[src/rtl/decrypt_pkg.sv]
// Shared definitions for the decrypt-side frame path.
// Frame geometry, field bounds and the loader state encoding.
package decrypt_pkg;

    localparam int SYM_W   = 6;
    localparam int NUM_SYM = 13;
    localparam int FRAME_W = SYM_W * NUM_SYM;

    localparam int Y_MSB   = 77;
    localparam int Y_LSB   = 17;
    localparam int KEY_MSB = 16;
    localparam int KEY_LSB = 6;
    localparam int CHK_MSB = 5;
    localparam int CHK_LSB = 0;

    typedef enum logic [1:0] {
        IDLE = 2'd0,
        LOAD = 2'd1,
        HOLD = 2'd2
    } state_t;

endpackage

[src/rtl/frame_checksum.sv]
// XOR-fold of every symbol above the checksum field.
// ok is high when the fold equals the low checksum symbol.
module frame_checksum #(
    parameter int SYM_W   = 6,
    parameter int NUM_SYM = 13
) (
    input  logic [SYM_W*NUM_SYM-1:0] frame,
    output logic                     ok
);

    logic [SYM_W-1:0] acc;

    always_comb begin
        acc = '0;
        for (int i = 1; i < NUM_SYM; i++) begin
            acc = acc ^ frame[i*SYM_W +: SYM_W];
        end
        ok = (acc == frame[SYM_W-1:0]);
    end

endmodule

[src/rtl/decrypt_frame_loader.sv]
// Assembles 6-bit symbols into a checked 78-bit frame for decrypt_function_3.
// Bad or aborted frames are dropped and counted in a saturating counter.
module decrypt_frame_loader #(
    parameter int SYM_W     = decrypt_pkg::SYM_W,
    parameter int NUM_SYM   = decrypt_pkg::NUM_SYM,
    parameter int ERR_CNT_W = 8,
    localparam int FRAME_W  = SYM_W * NUM_SYM
) (
    input  logic                 Clk,
    input  logic                 Reset,
    input  logic                 in_valid,
    output logic                 in_ready,
    input  logic                 in_sof,
    input  logic [SYM_W-1:0]     in_sym,
    output logic                 out_valid,
    input  logic                 out_ready,
    output logic [FRAME_W-1:0]   data_1,
    output logic                 frame_err,
    output logic [ERR_CNT_W-1:0] err_count
);

    import decrypt_pkg::*;

    localparam int CNT_W  = $clog2(NUM_SYM + 1);
    localparam int HIST_W = FRAME_W - SYM_W;

    state_t              state;
    state_t              next_state;
    logic [CNT_W-1:0]    cnt;
    logic [HIST_W-1:0]   shreg;
    logic [FRAME_W-1:0]  frame;
    logic                chk_ok;
    logic                accept;
    logic                restart;
    logic                shift;
    logic                load;
    logic                drop;

    // Earlier symbols sit in shreg; the last beat completes the frame in flight.
    assign frame     = {shreg, in_sym};
    assign in_ready  = !Reset && (state != HOLD);
    assign accept    = in_valid && in_ready;
    assign out_valid = (state == HOLD);

    frame_checksum #(
        .SYM_W  (SYM_W),
        .NUM_SYM(NUM_SYM)
    ) u_chk (
        .frame(frame),
        .ok   (chk_ok)
    );

    always_ff @(posedge Clk) begin
        if (Reset) state <= IDLE;
        else       state <= next_state;
    end

    always_comb begin
        next_state = state;
        restart    = 1'b0;
        shift      = 1'b0;
        load       = 1'b0;
        drop       = 1'b0;
        unique case (state)
            IDLE: begin
                if (accept && in_sof) begin
                    restart    = 1'b1;
                    next_state = LOAD;
                end
            end
            LOAD: begin
                if (accept) begin
                    if (in_sof) begin
                        restart = 1'b1;
                        drop    = 1'b1;
                    end else if (cnt == CNT_W'(NUM_SYM - 1)) begin
                        if (chk_ok) begin
                            load       = 1'b1;
                            next_state = HOLD;
                        end else begin
                            drop       = 1'b1;
                            next_state = IDLE;
                        end
                    end else begin
                        shift = 1'b1;
                    end
                end
            end
            HOLD: begin
                if (out_ready) next_state = IDLE;
            end
            default: next_state = IDLE;
        endcase
    end

    always_ff @(posedge Clk) begin
        if (Reset) begin
            cnt       <= '0;
            shreg     <= '0;
            data_1    <= '0;
            frame_err <= 1'b0;
            err_count <= '0;
        end else begin
            frame_err <= drop;
            if (drop && (err_count != {ERR_CNT_W{1'b1}})) begin
                err_count <= err_count + 1'b1;
            end
            if (restart) begin
                shreg <= HIST_W'(in_sym);
                cnt   <= CNT_W'(1);
            end else if (shift) begin
                shreg <= {shreg[HIST_W-SYM_W-1:0], in_sym};
                cnt   <= cnt + 1'b1;
            end else if (load || drop) begin
                cnt <= '0;
            end
            if (load) data_1 <= frame;
        end
    end

endmodule

[config.mk]
export PLATFORM = asap7
export DESIGN_NAME = decrypt_frame_loader
export DESIGN_NICKNAME = d
export VERILOG_FILES = /design/src/rtl/decrypt_pkg.sv /design/src/rtl/frame_checksum.sv /design/src/rtl/decrypt_frame_loader.sv
export SDC_FILE = /design/constraint.sdc
export NUM_CORES = 1
export LEC_CHECK = 0
export ABC_AREA = 1
export BUFFER_PORTS_ARGS = -buffer_cell BUFx2_ASAP7_75t_R
export CORE_AREA = 1 1 16.4 16.6
export CORNER = BC
export DETAILED_ROUTE_END_ITERATION = 10
export DIE_AREA = 0 0 17.4 17.6
export PLACE_DENSITY = 0.72
export SKIP_LAST_GASP = 1
export SYNTH_ARGS = -nofsm -noshare
export SYNTH_HDL_FRONTEND = slang
export SYNTH_SLANG_ARGS = --single-unit
[constraint.sdc]
# times in ps, capacitances in fF
create_clock -name Clk -period 610 [get_ports Clk]
set_input_delay 122 -clock Clk [delete_from_list [all_inputs] [get_ports Clk]]
set_output_delay 122 -clock Clk [all_outputs]
set_load 10 [all_outputs]
* Word level (Yosys, flattened, before mapping)
Index checks and enable logic that the tools add are counted.
** Cells by class
- $add $sub $neg :: 2
- $mul :: 0
- Div/mod/pow operators :: 0
- Magnitude comparators :: 0
- Equal/unequal tests :: 11
- Shifts and indexed selects :: 0
- Muxes and demuxes :: 30
- Bitwise operators :: 11
- Reduce and logical (&&, ||, !) cells :: 12
** Operator list (count)
- 6-bit bitwise XOR :: 11
- 1-bit two-way mux :: 18
- 2-bit two-way mux :: 6
- 6-bit two-way mux :: 2
- 2-bit inequality test, second input constant :: 5
- 8-bit by 1-bit adder with 8-bit output, second input constant :: 1
- 4-bit two-way mux :: 2
- 8-bit inequality test, second input constant :: 1
- 6-bit equality test :: 1
- 2-bit one-hot mux with 3 select lines :: 1
- 5-bit AND reduction :: 1
- 4-bit by 1-bit adder with 4-bit output, second input constant :: 1
- 4-bit equality test, second input constant :: 1
- 1-bit logical AND :: 4
- 2-bit nonzero test :: 2
- 3-bit nonzero test :: 1
- 2-bit by 1-bit equality test with 1-bit output, second input constant :: 1
- 2-bit equality test, second input constant :: 1
- 2-bit zero test :: 1
- 2-bit by 1-bit inequality test with 1-bit output, second input constant :: 1
- 1-bit one-hot mux with 2 select lines :: 1
- 2-bit OR reduction :: 1
- 1-bit zero test :: 1
- 1-bit logical OR :: 1
** Word-level totals
- Register bits after elaboration :: 165
- Latch bits :: 0
- Bits in writable memories :: 0
- Memory bits (read-only) :: 0
- Input bits :: 11
- Output and inout bits :: 89
- Word-level logic and storage cells :: 74
- Memories kept :: 0

* Longest topological paths before layout
Gate-level depths: netlist of the first run.
- Depth after elaboration :: 21
- Depth in mapped cells :: 12
- Mapped depth without buffers :: 10

* By module
Synthesis of the first run repeated with hierarchy kept, for this count alone.
** Unflattened totals
- Cells, all modules :: 857
- Area, all modules :: 120.183 um^2
** By module, submodules not included
- decrypt_frame_loader :: instances 1, cells each 781, area each 107.425 um^2, seq. area each 48.114 um^2
- frame_checksum :: instances 1, cells each 76, area each 12.758 um^2, seq. area each 0.000 um^2

* Worst setup path after synthesis of the first run
Ideal clock, no wire load.
- Kind :: input to register
- Start :: input Reset
- End :: register shreg[2]
- Setup time :: 10.1 ps
- Arrival time :: 316.1 ps
- Required time :: 599.9 ps
- Slack :: 283.8 ps
- Stages :: 11
- Buffers on the path :: 3
- Path through :: BUFx2 NOR2x2 AND2x4 NAND3x1 INVx2 AND2x2 BUFx6f NOR2x2 BUFx3 NAND2x1 OA211x2
** Between the ends
- Cells in the longest elaborated chain, start to end :: 7
- Elaborated cells between the ends (all ways) :: 11
- Classes of those cells :: 6 x mux; 5 x reduce/logical
** Ends and longest elaborated chain
- start: declaration :: RTL line decrypt_frame_loader.sv:10 : input logic Reset,
- 1-bit zero test * :: RTL line decrypt_frame_loader.sv:41 : assign in_ready = !Reset && (state != HOLD);
- 1-bit logical AND * :: RTL line decrypt_frame_loader.sv:41
- via in_ready :: RTL line decrypt_frame_loader.sv:12 : output logic in_ready,
- 1-bit logical AND * :: RTL line decrypt_frame_loader.sv:42 : assign accept = in_valid && in_ready;
- 1-bit logical AND :: RTL line decrypt_frame_loader.sv:66 : if (accept && in_sof) begin
- 1-bit two-way mux :: RTL line decrypt_frame_loader.sv:66
- 1-bit one-hot mux with 2 select lines :: RTL line decrypt_frame_loader.sv:64 : unique case (state)
- 6-bit two-way mux / 2-bit nonzero test (equally long branches)
- end signal: assignment :: RTL line decrypt_frame_loader.sv:109 : shreg <= HIST_W'(in_sym);
- end signal: assignment :: RTL line decrypt_frame_loader.sv:112 : shreg <= {shreg[HIST_W-SYM_W-1:0], in_sym};
- end: declaration :: RTL line decrypt_frame_loader.sv:30 : logic [HIST_W-1:0] shreg;
The timed path passes the listed nets; every way through them passes the cells marked *.
A chain may end at the register's enable or synchronous reset.

* Final worst setup path of the first run
- Start :: input Reset
- End :: register shreg[13]
** Between the ends
- Cells in the longest elaborated chain, start to end :: 7
- Elaborated cells between the ends (all ways) :: 10
- Classes of those cells :: 5 x mux; 5 x reduce/logical
** Ends and longest elaborated chain (RTL line)
- 1-bit zero test :: decrypt_frame_loader.sv:41
- 1-bit logical AND :: decrypt_frame_loader.sv:41
- 1-bit logical AND :: decrypt_frame_loader.sv:42
- 1-bit logical AND :: decrypt_frame_loader.sv:66
- 1-bit two-way mux :: decrypt_frame_loader.sv:66
- 1-bit one-hot mux with 2 select lines :: decrypt_frame_loader.sv:64
- 2-bit OR reduction (no line)
Several ways; a longest one is shown, not always the timed one.

==> reports/summary.log, run 1 <==
qor: floorplan.ioPinCount 100
qor: job.cap_violations 0
qor: finish.leading_cell_type_in_the_layout_fill_and_taps_excluded INVx1
qor: global_route.gr-max-usage-layer M2
qor: worst_hold_path.hold_path_class reg -> reg
qor: cts.clk_transition_reported_paths 12 ps
qor: pwr.power_frac_comb 6.3%
qor: cts.clock_sink_count 165
qor: logic_synthesis.seq_cells_post_synth 165
qor: critical_path.worst_path_max_delay_cell BUFx3
qor: critical_path.cp_common_cell AND2x4
qor: floorplan.rows 57
qor: finish.drive_gt1_share 32.2%
qor: detailed_routing.vias_per_cell 6.52
qor: place.place.gp.congestion 0.555
qor: cts.clk_path_buf_depth 2
qor: floorplan.die_height 17.6 um
qor: floorplan.die_area 306 um^2
qor: pwr.total_switching_power 190 uW
qor: critical_path.critPathBufInv 2
qor: critical_path.path_delay_family simple AND/OR/NAND/NOR gates
qor: cts.cts-buffers-inserted 17
qor: critical_path.slowest_delay 44 ps
qor: finish.number_of_antenna_diodes 0
qor: status.run_status finished with violations
qor: finish.design.final.nets 921
qor: timing.max_slew_margin -1.31%
qor: finish.fillerInstances 1,209
qor: place.dpl.cell_count 1,005
qor: timing.setup_viol 0
qor: logic_synthesis.mappedNetlistNets 851
qor: critical_path.timing.critical_path.from_type input port
qor: pwr.design_power_total 878 uW
qor: detailed_routing.routed_wl 1960 um
qor: timing.clock_skew 4.35 ps
qor: finish.mostFrequentLayoutCells INVx1, DFFHQNx1, BUFx2, NAND2x1, OA211x2
qor: critical_path.arrival_time_of_data_at_the_critical_path_endpoint 459 ps
qor: timing.period_minus_slack 411 ps
qor: global_route.grt_max_degree 111
qor: global_route.grt_first_pass_wirelength 3130 um
qor: critical_path.worstPathMaxFanout 110
qor: cts.cts_tree built
qor: global_route.m2_usage 20.0%
qor: global_route.leftover_overflow_at_the_end_of_global_routing 0
qor: place.place.port_buffers 99
qor: timing.grt_setup_unrepaired no
qor: logic_synthesis.mappedNetlistArea 116 um^2
qor: detailed_routing.routed_wirelength_normalized_by_instance_count 1.89 um
qor: cts.post_cts_resize_count 0
qor: floorplan.core_region_area 236 um^2
qor: pwr.sequentialPowerShare 47.5%
qor: critical_path.crit_path_end_kind register
qor: timing.max_freq 2430 MHz
qor: cts.cts-hold-fix-buffers 0
qor: logic_synthesis.yosys_warnings 1
qor: pwr.max-vdd-ir-drop 2.10 mV
qor: floorplan.die_width 17.4 um
qor: cts.cts_root_buffer BUFx4
qor: logic_synthesis.ys_types 26
qor: global_route.grt_usage 7.96%
qor: critical_path.worst-r2r-setup-slack 255 ps
qor: timing.timing.final.hold_violations 0
qor: logic_synthesis.syn-instance-count 840
qor: global_route.fraction_of_m3_tracks_used_by_global_routing 14.5%
qor: timing.timing_worst_slew_pin_value 324 ps
qor: cts.cts.htree.levels 4
qor: logic_synthesis.sequential_share_of_the_synthesized_area 41.4%
qor: finish.stdcell_count 1,035
qor: detailed_routing.initialDrtViolationCount 208
qor: place.place_hpwl 1390 um
qor: timing.final_max_slew_viol_count 18
qor: timing.timing.setup.tns 0 ps
qor: detailed_routing.dr_total_vias 6,752
qor: pwr.power.leakage 0.0819 uW
qor: logic_synthesis.syn_avg_cell_area 0.138 um^2
qor: pwr.design_internal_power 688 uW
qor: cts.clock_latency 63 ps
qor: detailed_routing.drc 0
qor: critical_path.timing_worst_setup_path_type in -> reg
qor: pwr.power_switching_share 21.6%
qor: global_route.use_m4 2.59%
qor: critical_path.crit_path_cell_trace BUFx3 > NOR2x2 > AND2x4 > NAND3x1 > INVx2 > AND2x4 > NAND2x1 > OA211x2
qor: pwr.power_density 6850 nW/um^2
qor: detailed_routing.detailed_routing_iteration_count_for_the_pre_antenna_repair_pass 4
qor: critical_path.required 659 ps
qor: status.violations max-slew violations
qor: timing.period_share 67.3%
qor: pwr.clock_power_share 46.2%
qor: global_route.grt_pass1_vias 6,215
qor: detailed_routing.ant_nets 0
qor: finish.area.growth.synth_to_final 10.4%
qor: cts.cts_setup_buffers 0
qor: floorplan.initial_core_util 49.2%
==> sequential cells by signal, indices dropped and copies added, names as in the netlist <==
signal	cells
cnt	4
state	2
data_1	78
frame_err	1
shreg	72
err_count	8
==> power by group through the flow <==
stage	Combinational, uW	Sequential [uW]	Clock (uW)
after global routing	57.3	417	421
after global placement	54.7	430	0
final	55.4	417	405
after CTS	55.1	417	410
after detailed placement	54.9	430	0
after floorplan	50.6	430	0
==> per-layer routing <==
layer	wire [um]	share of wire [%]
M4	135	6.9
M5	53	2.7
M6	0	0
M2	867	44
M3	899	46
M7	0	0
==> worst paths after layout <==
check                                 start                   endpoint  cells past startpoint
setup / recovery                      Reset     shreg[13]$_SDFFE_PP0P_                      8
setup reg to reg      state[0]$_SDFFE_PP0P_     shreg[13]$_SDFFE_PP0P_                      9
hold / removal    err_count[7]$_SDFFE_PP0P_  err_count[7]$_SDFFE_PP0P_                      1
hold reg to reg   err_count[7]$_SDFFE_PP0P_  err_count[7]$_SDFFE_PP0P_                      1
==> cells in the mapped netlist <==
cell | count | area (um^2)
AO21x1 | 9 | 0.787
BUFx2 | 20 | 1.46
NOR3x2 | 1 | 0.292
NAND3x1 | 10 | 1.60
DFFHQNx1 | 165 | 48.1
INVx2 | 1 | 0.0583
NOR3x1 | 1 | 0.160
XOR2x1 | 9 | 1.57
INVx1 | 171 | 7.48
AOI211x1 | 68 | 11.9
XOR2x2 | 66 | 10.6
NAND2x1 | 77 | 6.74
AOI21x1 | 23 | 2.68
BUFx6f | 4 | 0.583
NOR2x2 | 3 | 0.437
OA211x2 | 74 | 8.63
AND3x1 | 9 | 0.787
OA21x2 | 8 | 0.816
AND2x2 | 3 | 0.262
BUFx3 | 23 | 2.01
AND2x4 | 1 | 0.146
NOR2x1 | 73 | 6.39
BUFx4f | 6 | 0.700
OAI21x1 | 9 | 1.05
XNOR2x2 | 2 | 0.321
NAND2x2 | 4 | 0.583
==> area by class of cell <==
class,count,area (um^2),share of cell area [%]
clock buffer,26,5.37,4.18
clock inverter,4,0.321,0.250
sequential,165,48.1,37.5
inverter,172,7.54,5.88
multi-input combinational,450,55.8,43.5
timing repair buffer,104,7.79,6.07
tap,114,3.32,2.59
==> kinds of logic after synthesis <==
logic type | Yosys count | synth area share (%)
buf+inv | 225 | 10.6
flops | 165 | 41.4
xor+xnor | 77 | 10.7
simple gates | 182 | 15.0
compound gates | 191 | 22.3
==> stage by stage <==
stage                     hold slack (ps)  utilization (%)  instance area, um^2  setup WS [ps]
after floorplan                      35.4                -                  116            284
after global placement               36.2             51.9                  123            163
after detailed placement             36.5             51.9                  123            160
after CTS                            36.8             54.3                  128            227
after global routing                 37.9             54.3                  128            212
final                                36.5             54.3                  128            199
(Power assumes the default switching activity.)
==> run 2: changes to the inputs <==
PLACE_DENSITY = 0.74   (was 0.72)
clock period = 350 ps   (was 610 ps; I/O delays follow)
==> run 2 against run 1 <==
The flow now finishes without violations. Via count is 2.5% higher. First-iteration DRC count is 13% lower. Critical path depth is 2 higher. Clock skew is 0.60 ps lower. Sequential power is 74% higher. Final area is 1.2% higher. Routed wire length is 2.8% higher. Hold slack worse by 14 ps. Global-route usage is 0.20 points higher. Sequential share of layout area is 0.43 points lower. Combinational power is 74% higher. Largest cell class unchanged.
==> reports/summary.log, run 2 (synthesis gave the netlist of run 1 again) <==
qor: finish.leading_cell_type_in_the_layout_fill_and_taps_excluded INVx1
qor: detailed_routing.drc 0 [unchanged]
qor: pwr.power.leakage 0.0843 uW [+3.0%]
qor: floorplan.die_area 306 um^2 [unchanged]
qor: critical_path.r2r_start shreg[2]$_SDFFE_PP0P_
qor: cts.clk_transition_reported_paths 13 ps [about the same]
qor: finish.drive_gt1_share 32.9% [+0.66 points]
qor: detailed_routing.dr.max_layer_used M5
qor: cts.clk_path_buf_depth 2 [unchanged]
qor: timing.period_share 85.7%
qor: cts.cts.htree.levels 4 [unchanged]
qor: cts.post_cts_resize_count 0 [unchanged]
qor: status.run_status finished, final reports clean
qor: global_route.grt_pass1_vias 6,440 [+3.6%]
qor: detailed_routing.ant_nets 0 [unchanged]
qor: critical_path.reg2reg_to data_1[31]$_SDFFE_PP0P_
qor: critical_path.slowest_delay 54 ps [+10 ps]
qor: global_route.grt_usage 8.16% [+0.20 points]
qor: critical_path.cp_common_cell XOR2x2
qor: timing.final_max_slew_viol_count 0 [-18]
qor: place.placed_standard_cell_area 124 um^2 [+0.98%]
qor: detailed_routing.dr_total_vias 6,919 [+2.5%]
qor: finish.area.growth.synth_to_final 11.7%
qor: detailed_routing.routed_wirelength_normalized_by_instance_count 1.93 um [+1.9%]
qor: cts.cts_setup_buffers 0 [unchanged]
qor: global_route.grt_max_degree 90 [-19%]
qor: timing.timing.final.hold_violations 0 [unchanged]
qor: place.detailedPlace.worstSlack 38.7 ps [-121 ps]
qor: critical_path.timing_worst_setup_path_type reg -> reg
qor: critical_path.worstPathMaxFanout 41 [-63%]
qor: timing.grt_setup_unrepaired no
qor: cts.cts-hold-fix-buffers 0 [unchanged]
qor: floorplan.rows 57 [unchanged]
qor: timing.period_minus_slack 300 ps
qor: place.place_hpwl 1440 um [+4.1%]
qor: critical_path.required 397 ps [-262 ps]
qor: job.cap_violations 0 [unchanged]
qor: finish.design.final.nets 928 [+0.76%]
qor: critical_path.timing.critical_path.from_type register
qor: worst_hold_path.hp-start in_sym[2]
qor: pwr.power_density 12,000 nW/um^2 [+75%]
qor: detailed_routing.wirelength_m2 860 um [-0.81%]
qor: critical_path.worst_path_max_delay_cell DFFHQNx1
qor: pwr.max-vdd-ir-drop 4.10 mV [+95%]
qor: finish.number_of_antenna_diodes 0 [unchanged]
qor: critical_path.worst-r2r-setup-slack 50 ps [-205 ps]
qor: cts.cts-buffers-inserted 17 [unchanged]
qor: floorplan.die_height 17.6 um [unchanged]
qor: floorplan.core_region_area 236 um^2 [unchanged]
qor: critical_path.arrival_time_of_data_at_the_critical_path_endpoint 347 ps [-112 ps]
qor: finish.mostFrequentLayoutCells INVx1, DFFHQNx1, BUFx2, NAND2x1, OA211x2
qor: detailed_routing.wl_m3 946 um [+5.2%]
qor: finish.layout_top_registers data_1 x78, shreg x72, err_count x8
qor: critical_path.reg2regPathDepth 10 [+1]
qor: timing.timing_worst_slew_pin_value 187 ps [-138 ps]
qor: critical_path.crit_path_cell_trace XOR2x1 > XOR2x2 > XOR2x2 > XOR2x2 > NAND2x2 > NOR3x2 > NAND2x2 > BUFx6f > NOR2x1 > AOI211x1
qor: cts.cts_tree built
qor: timing.clock_skew 3.75 ps [-0.605 ps]
qor: cts.clock_latency 63 ps [about the same]
qor: finish.most_flop_heavy_register data_1
qor: timing.finalHoldWorstSlack 22.4 ps [-14.1 ps]
qor: place.place.port_buffers 99 [unchanged]
qor: finish.layout.core_utilization 55.0% [+0.63 points]
qor: floorplan.die_width 17.4 um [unchanged]
qor: cts.clock_sink_count 165 [unchanged]
qor: timing.max_freq 3330 MHz
qor: timing.post-route-worst-setup-slack 49.9 ps [-149 ps]
qor: detailed_routing.detailed_routing_iteration_count_for_the_pre_antenna_repair_pass 4 [unchanged]
qor: timing.max_slew_margin 41.7% [+43 points]
qor: detailed_routing.vias_per_cell 6.63 [+1.6%]
qor: timing.setup_viol 0 [unchanged]
qor: critical_path.crit_path_end_kind register
qor: timing.timing.setup.tns 0 ps [unchanged]
qor: detailed_routing.initialDrtViolationCount 181 [-13%]
qor: detailed_routing.routed_wl 2010 um [+2.8%]
qor: finish.largest_register_ffs 78 [unchanged]
qor: place.place.gp.congestion 0.556 [+0.20%]
qor: worst_hold_path.hold_path_class in -> reg
qor: finish.stdcell_area 130 um^2 [+1.2%]
qor: floorplan.ioPinCount 100 [unchanged]
qor: worst_hold_path.hold-path-cell-count 3 [+2]
qor: cts.cts_root_buffer BUFx4
qor: detailed_routing.routed_wire_length_on_m4 149 um [+10%]
qor: worst_hold_path.worst_hold_path.endpoint data_1[2]$_SDFFE_PP0P_
qor: global_route.leftover_overflow_at_the_end_of_global_routing 0 [unchanged]
qor: global_route.grt_first_pass_wirelength 3220 um [+2.8%]
qor: floorplan.initial_core_util 49.2% [unchanged]
==> run 2: per-stage QoR <==
step | total power, uW | instances
after global placement | 846 | 1012
after detailed placement | 846 | 1012
after global routing | 1580 | 1044
after CTS | 1560 | 1044
after floorplan | 837 | 840
final | 1550 | 1044
==> run 2: how the worst max path moves through the flow <==
stage	to	slack, ps	start	cells after the start
floorplan	shreg[2]$_SDFFE_PP0P_	76	Reset	11
global placement	data_1[31]$_SDFFE_PP0P_	40	in_sym[2]	11
detailed placement	data_1[31]$_SDFFE_PP0P_	39	in_sym[2]	11
CTS	data_1[31]$_SDFFE_PP0P_	60	shreg[2]$_SDFFE_PP0P_	10
global route	data_1[44]$_SDFFE_PP0P_	40	shreg[2]$_SDFFE_PP0P_	10
finish	data_1[31]$_SDFFE_PP0P_	50	shreg[2]$_SDFFE_PP0P_	10
==> run 2: report_power, final <==
part / leakage [uW] / internal [uW] / switching (uW) / total, uW
logic: 0.0515 / 45.6 / 50.5 / 96.2
registers: 0.0272 / 719 / 7.71 / 727
clock network: 0.00562 / 445 / 287 / 731
total: 0.0843 / 1210 / 345 / 1550
==> run 2: routing by layer <==
metal	vias to the layer above	global-route usage (%)
M5	0	2.18
M3	299	15.4
M7	-	0
M4	66	2.40
M1	2799	-
M6	0	0
M2	3755	20.0
==> run 2: area by class of cell <==
class / instances / area [um^2]
clock buffers: 25 / 5.37
clock inverters: 7 / 0.612
fillers: 1189 / 106
inverters: 172 / 7.54
multi-input cells: 450 / 55.8
flip-flops and latches: 165 / 48.1
well taps: 114 / 3.32
repair buffers: 111 / 8.98
==> run 2: worst max-delay path: cells and delay by family (launching register included) <==
kind,cells,cell delay [ps]
AO/OA/AOI/OAI,1,13
XOR/XNOR,4,96
buffers and inverters,1,23
flip-flops,1,54
AND/OR/NAND/NOR,4,67
==> run 3: changes to the inputs <==
RECOVER_POWER = 50   (was not set)
==> run 3 against run 2 <==
Clock power barely moved. Core utilization fell by 0.20 points. Maximum frequency fell by 4.4%. Routed wire length rose by 0.40%. Largest cell class unchanged. Highest routed layer unchanged.
==> reports/summary.log, run 3 (synthesis gave the netlist of run 1 again) <==
qor: floorplan.ioPinCount 100 [unchanged]
qor: cts.clock_sink_count 165 [unchanged]
qor: global_route.grt_first_pass_wirelength 3220 um [unchanged]
qor: finish.mostFrequentLayoutCells INVx1, DFFHQNx1, BUFx2, NAND2x1
qor: timing.timing_worst_slew_pin_value 189 ps [+2.91 ps]
qor: cts.cts_root_buffer BUFx4
qor: detailed_routing.routed_wire_length_on_m4 139 um [-6.7%]
qor: floorplan.initial_core_util 49.2% [unchanged]
qor: detailed_routing.routed_wirelength_normalized_by_instance_count 1.93 um [+0.40%]
qor: floorplan.core_region_area 236 um^2 [unchanged]
qor: pwr.sequentialPowerShare 46.8% [about the same]
qor: timing.max_slew_margin 40.8% [-0.91 points]
qor: global_route.grt_max_degree 90 [unchanged]
qor: cts.clock_latency 63 ps [about the same]
qor: cts.cts.htree.levels 4 [unchanged]
qor: critical_path.required 399 ps [+2 ps]
qor: finish.stdcell_count 1,044 [unchanged]
qor: pwr.power_frac_comb 6.0% [-0.2 points]
qor: timing.max_freq 3190 MHz [-4.4%]
qor: floorplan.die_area 306 um^2 [unchanged]
qor: floorplan.rows 57 [unchanged]
qor: detailed_routing.wirelength_m2 876 um [+1.9%]
qor: timing.period_minus_slack 314 ps [+13.8 ps]
qor: finish.design.final.nets 928 [unchanged]
qor: critical_path.crit_path_end_kind register
qor: pwr.power_switching_share 22.1% [-0.098 points]
qor: place.place_hpwl 1440 um [unchanged]
qor: detailed_routing.dr.max_layer_used M5
qor: finish.leading_cell_type_in_the_layout_fill_and_taps_excluded INVx1
qor: finish.area.growth.synth_to_final 11.3%
qor: cts.clk_transition_reported_paths 14 ps [about the same]
qor: cts.cts_setup_buffers 0 [unchanged]
qor: critical_path.timing.critical_path.from_type register
qor: cts.clk_path_buf_depth 2 [unchanged]
qor: critical_path.worst-r2r-setup-slack 36 ps [-14 ps]
qor: detailed_routing.vias_per_cell 6.62 [-0.12%]
qor: timing.setup_viol 0 [unchanged]
qor: worst_hold_path.hp-start in_sym[2]
qor: timing.clock_skew 3.94 ps [+0.196 ps]
qor: pwr.power_density 12,000 nW/um^2 [+0.19%]
qor: cts.cts_tree built
qor: detailed_routing.routed_wl 2020 um [+0.40%]
qor: place.detailedPlace.worstSlack 38.7 ps [unchanged]
qor: critical_path.worstPathMaxFanout 45 [+9.8%]
qor: global_route.grt_usage 8.16% [unchanged]
qor: place.dpl.cell_count 1,012 [unchanged]
qor: cts.cts-buffers-inserted 17 [unchanged]
qor: job.cap_violations 0 [unchanged]
qor: detailed_routing.ant_nets 0 [unchanged]
qor: cts.cts-hold-fix-buffers 0 [unchanged]
qor: floorplan.die_height 17.6 um [unchanged]
qor: timing.final_max_slew_viol_count 0 [unchanged]
qor: finish.drive_gt1_share 32.4% [-0.54 points]
qor: worst_hold_path.hold_path_class in -> reg
qor: timing.timing.setup.tns 0 ps [unchanged]
qor: finish.number_of_antenna_diodes 0 [unchanged]
qor: detailed_routing.dr_total_vias 6,911 [-0.12%]
qor: pwr.total_switching_power 343 uW [-0.63%]
qor: pwr.power.leakage 0.0838 uW [-0.68%]
qor: place.place.port_buffers 99 [unchanged]
qor: critical_path.startpoint shreg[3]$_SDFFE_PP0P_
qor: finish.layout_top_registers data_1 x78, shreg x72, err_count x8
qor: global_route.grt_pass1_vias 6,440 [unchanged]
qor: pwr.design_internal_power 1210 uW [about the same]
qor: critical_path.timing_worst_setup_path_type reg -> reg
qor: critical_path.arrival_time_of_data_at_the_critical_path_endpoint 363 ps [+15 ps]
qor: detailed_routing.detailed_routing_iteration_count_for_the_pre_antenna_repair_pass 4 [unchanged]
qor: floorplan.die_width 17.4 um [unchanged]
qor: pwr.max-vdd-ir-drop 4.09 mV [-0.36%]
qor: timing.post-route-worst-setup-slack 36.1 ps [-13.8 ps]
qor: pwr.clock_power_share 47.2% [+0.2 points]
qor: critical_path.r2r_start shreg[3]$_SDFFE_PP0P_
qor: detailed_routing.wl_m3 947 um [+0.11%]
qor: status.run_status finished, final reports clean
qor: timing.timing.final.hold_violations 0 [unchanged]
qor: timing.grt_setup_unrepaired no
qor: place.place.gp.congestion 0.556 [unchanged]
qor: finish.most_flop_heavy_register data_1
qor: global_route.leftover_overflow_at_the_end_of_global_routing 0 [unchanged]
qor: finish.largest_register_ffs 78 [unchanged]
qor: finish.stdcell_area 129 um^2 [-0.37%]
qor: detailed_routing.initialDrtViolationCount 183 [+1.1%]
qor: detailed_routing.drc 0 [unchanged]
qor: cts.post_cts_resize_count 0 [unchanged]
qor: timing.period_share 89.7% [+4.0 points]
qor: place.placed_standard_cell_area 124 um^2 [unchanged]
run 3: cell count changes in the layout (fill, tap and decap cells not counted), moves of 2 or more:
cell     before  now
BUFx2       101  104
NAND2x2       4    2
NAND2x1      77   79
AND2x2        2    4
BUFx3         6    3
AND2x4        2    0
run 3: per-layer routing:
layer	track usage, %	up-vias
M1	-	2801
M2	20.0	3765
M3	15.4	282
M4	2.40	63
M5	2.18	0
M6	0	0
M7	0	-
run 3: path summary, 6_finish.rpt:
path | to | cells past startpoint
min | data_1[2]$_SDFFE_PP0P_ | 3
min reg2reg | err_count[7]$_SDFFE_PP0P_ | 1
max | data_1[35]$_SDFFE_PP0P_ | 10
max reg2reg | data_1[35]$_SDFFE_PP0P_ | 10
run 3: critical path, stage by stage (launching register included):
cell and delay (ps):
DFFHQNx1 55, XOR2x1 24, XOR2x2 28, XOR2x2 23, XOR2x2 19, NAND2x1 12, NOR3x1 15, NAND2x1 28
BUFx24 28, NOR2x1 18, AOI211x1 13
run 3: final cells by class:
class,instances,area [um^2]
Multi-Input combinational cell,450,55.4
Tap cell,114,3.32
Timing Repair Buffer,111,8.94
Clock buffer,25,5.37
Inverter,172,7.52
Sequential cell,165,48.1
Fill cell,1193,107
Clock inverter,7,0.612
run 3: through the flow:
stage                     util [%]  hold WS [ps]  power (uW)
after detailed placement      52.4          36.5         846
after CTS                     55.0          20.8        1560
after global placement        52.4          36.1         846
after floorplan                  -          35.4         837
after global routing          54.8          20.8        1580
final                         54.8          22.5        1550
run 3: power by group through the flow:
stage / logic (uW) / registers [uW] / clock network, uW
finish: 92.9 / 727 / 732
global placement: 95.6 / 750 / 0
CTS: 96.5 / 727 / 737
global route: 96.6 / 727 / 757
detailed placement: 96.2 / 750 / 0
floorplan: 88.1 / 749 / 0
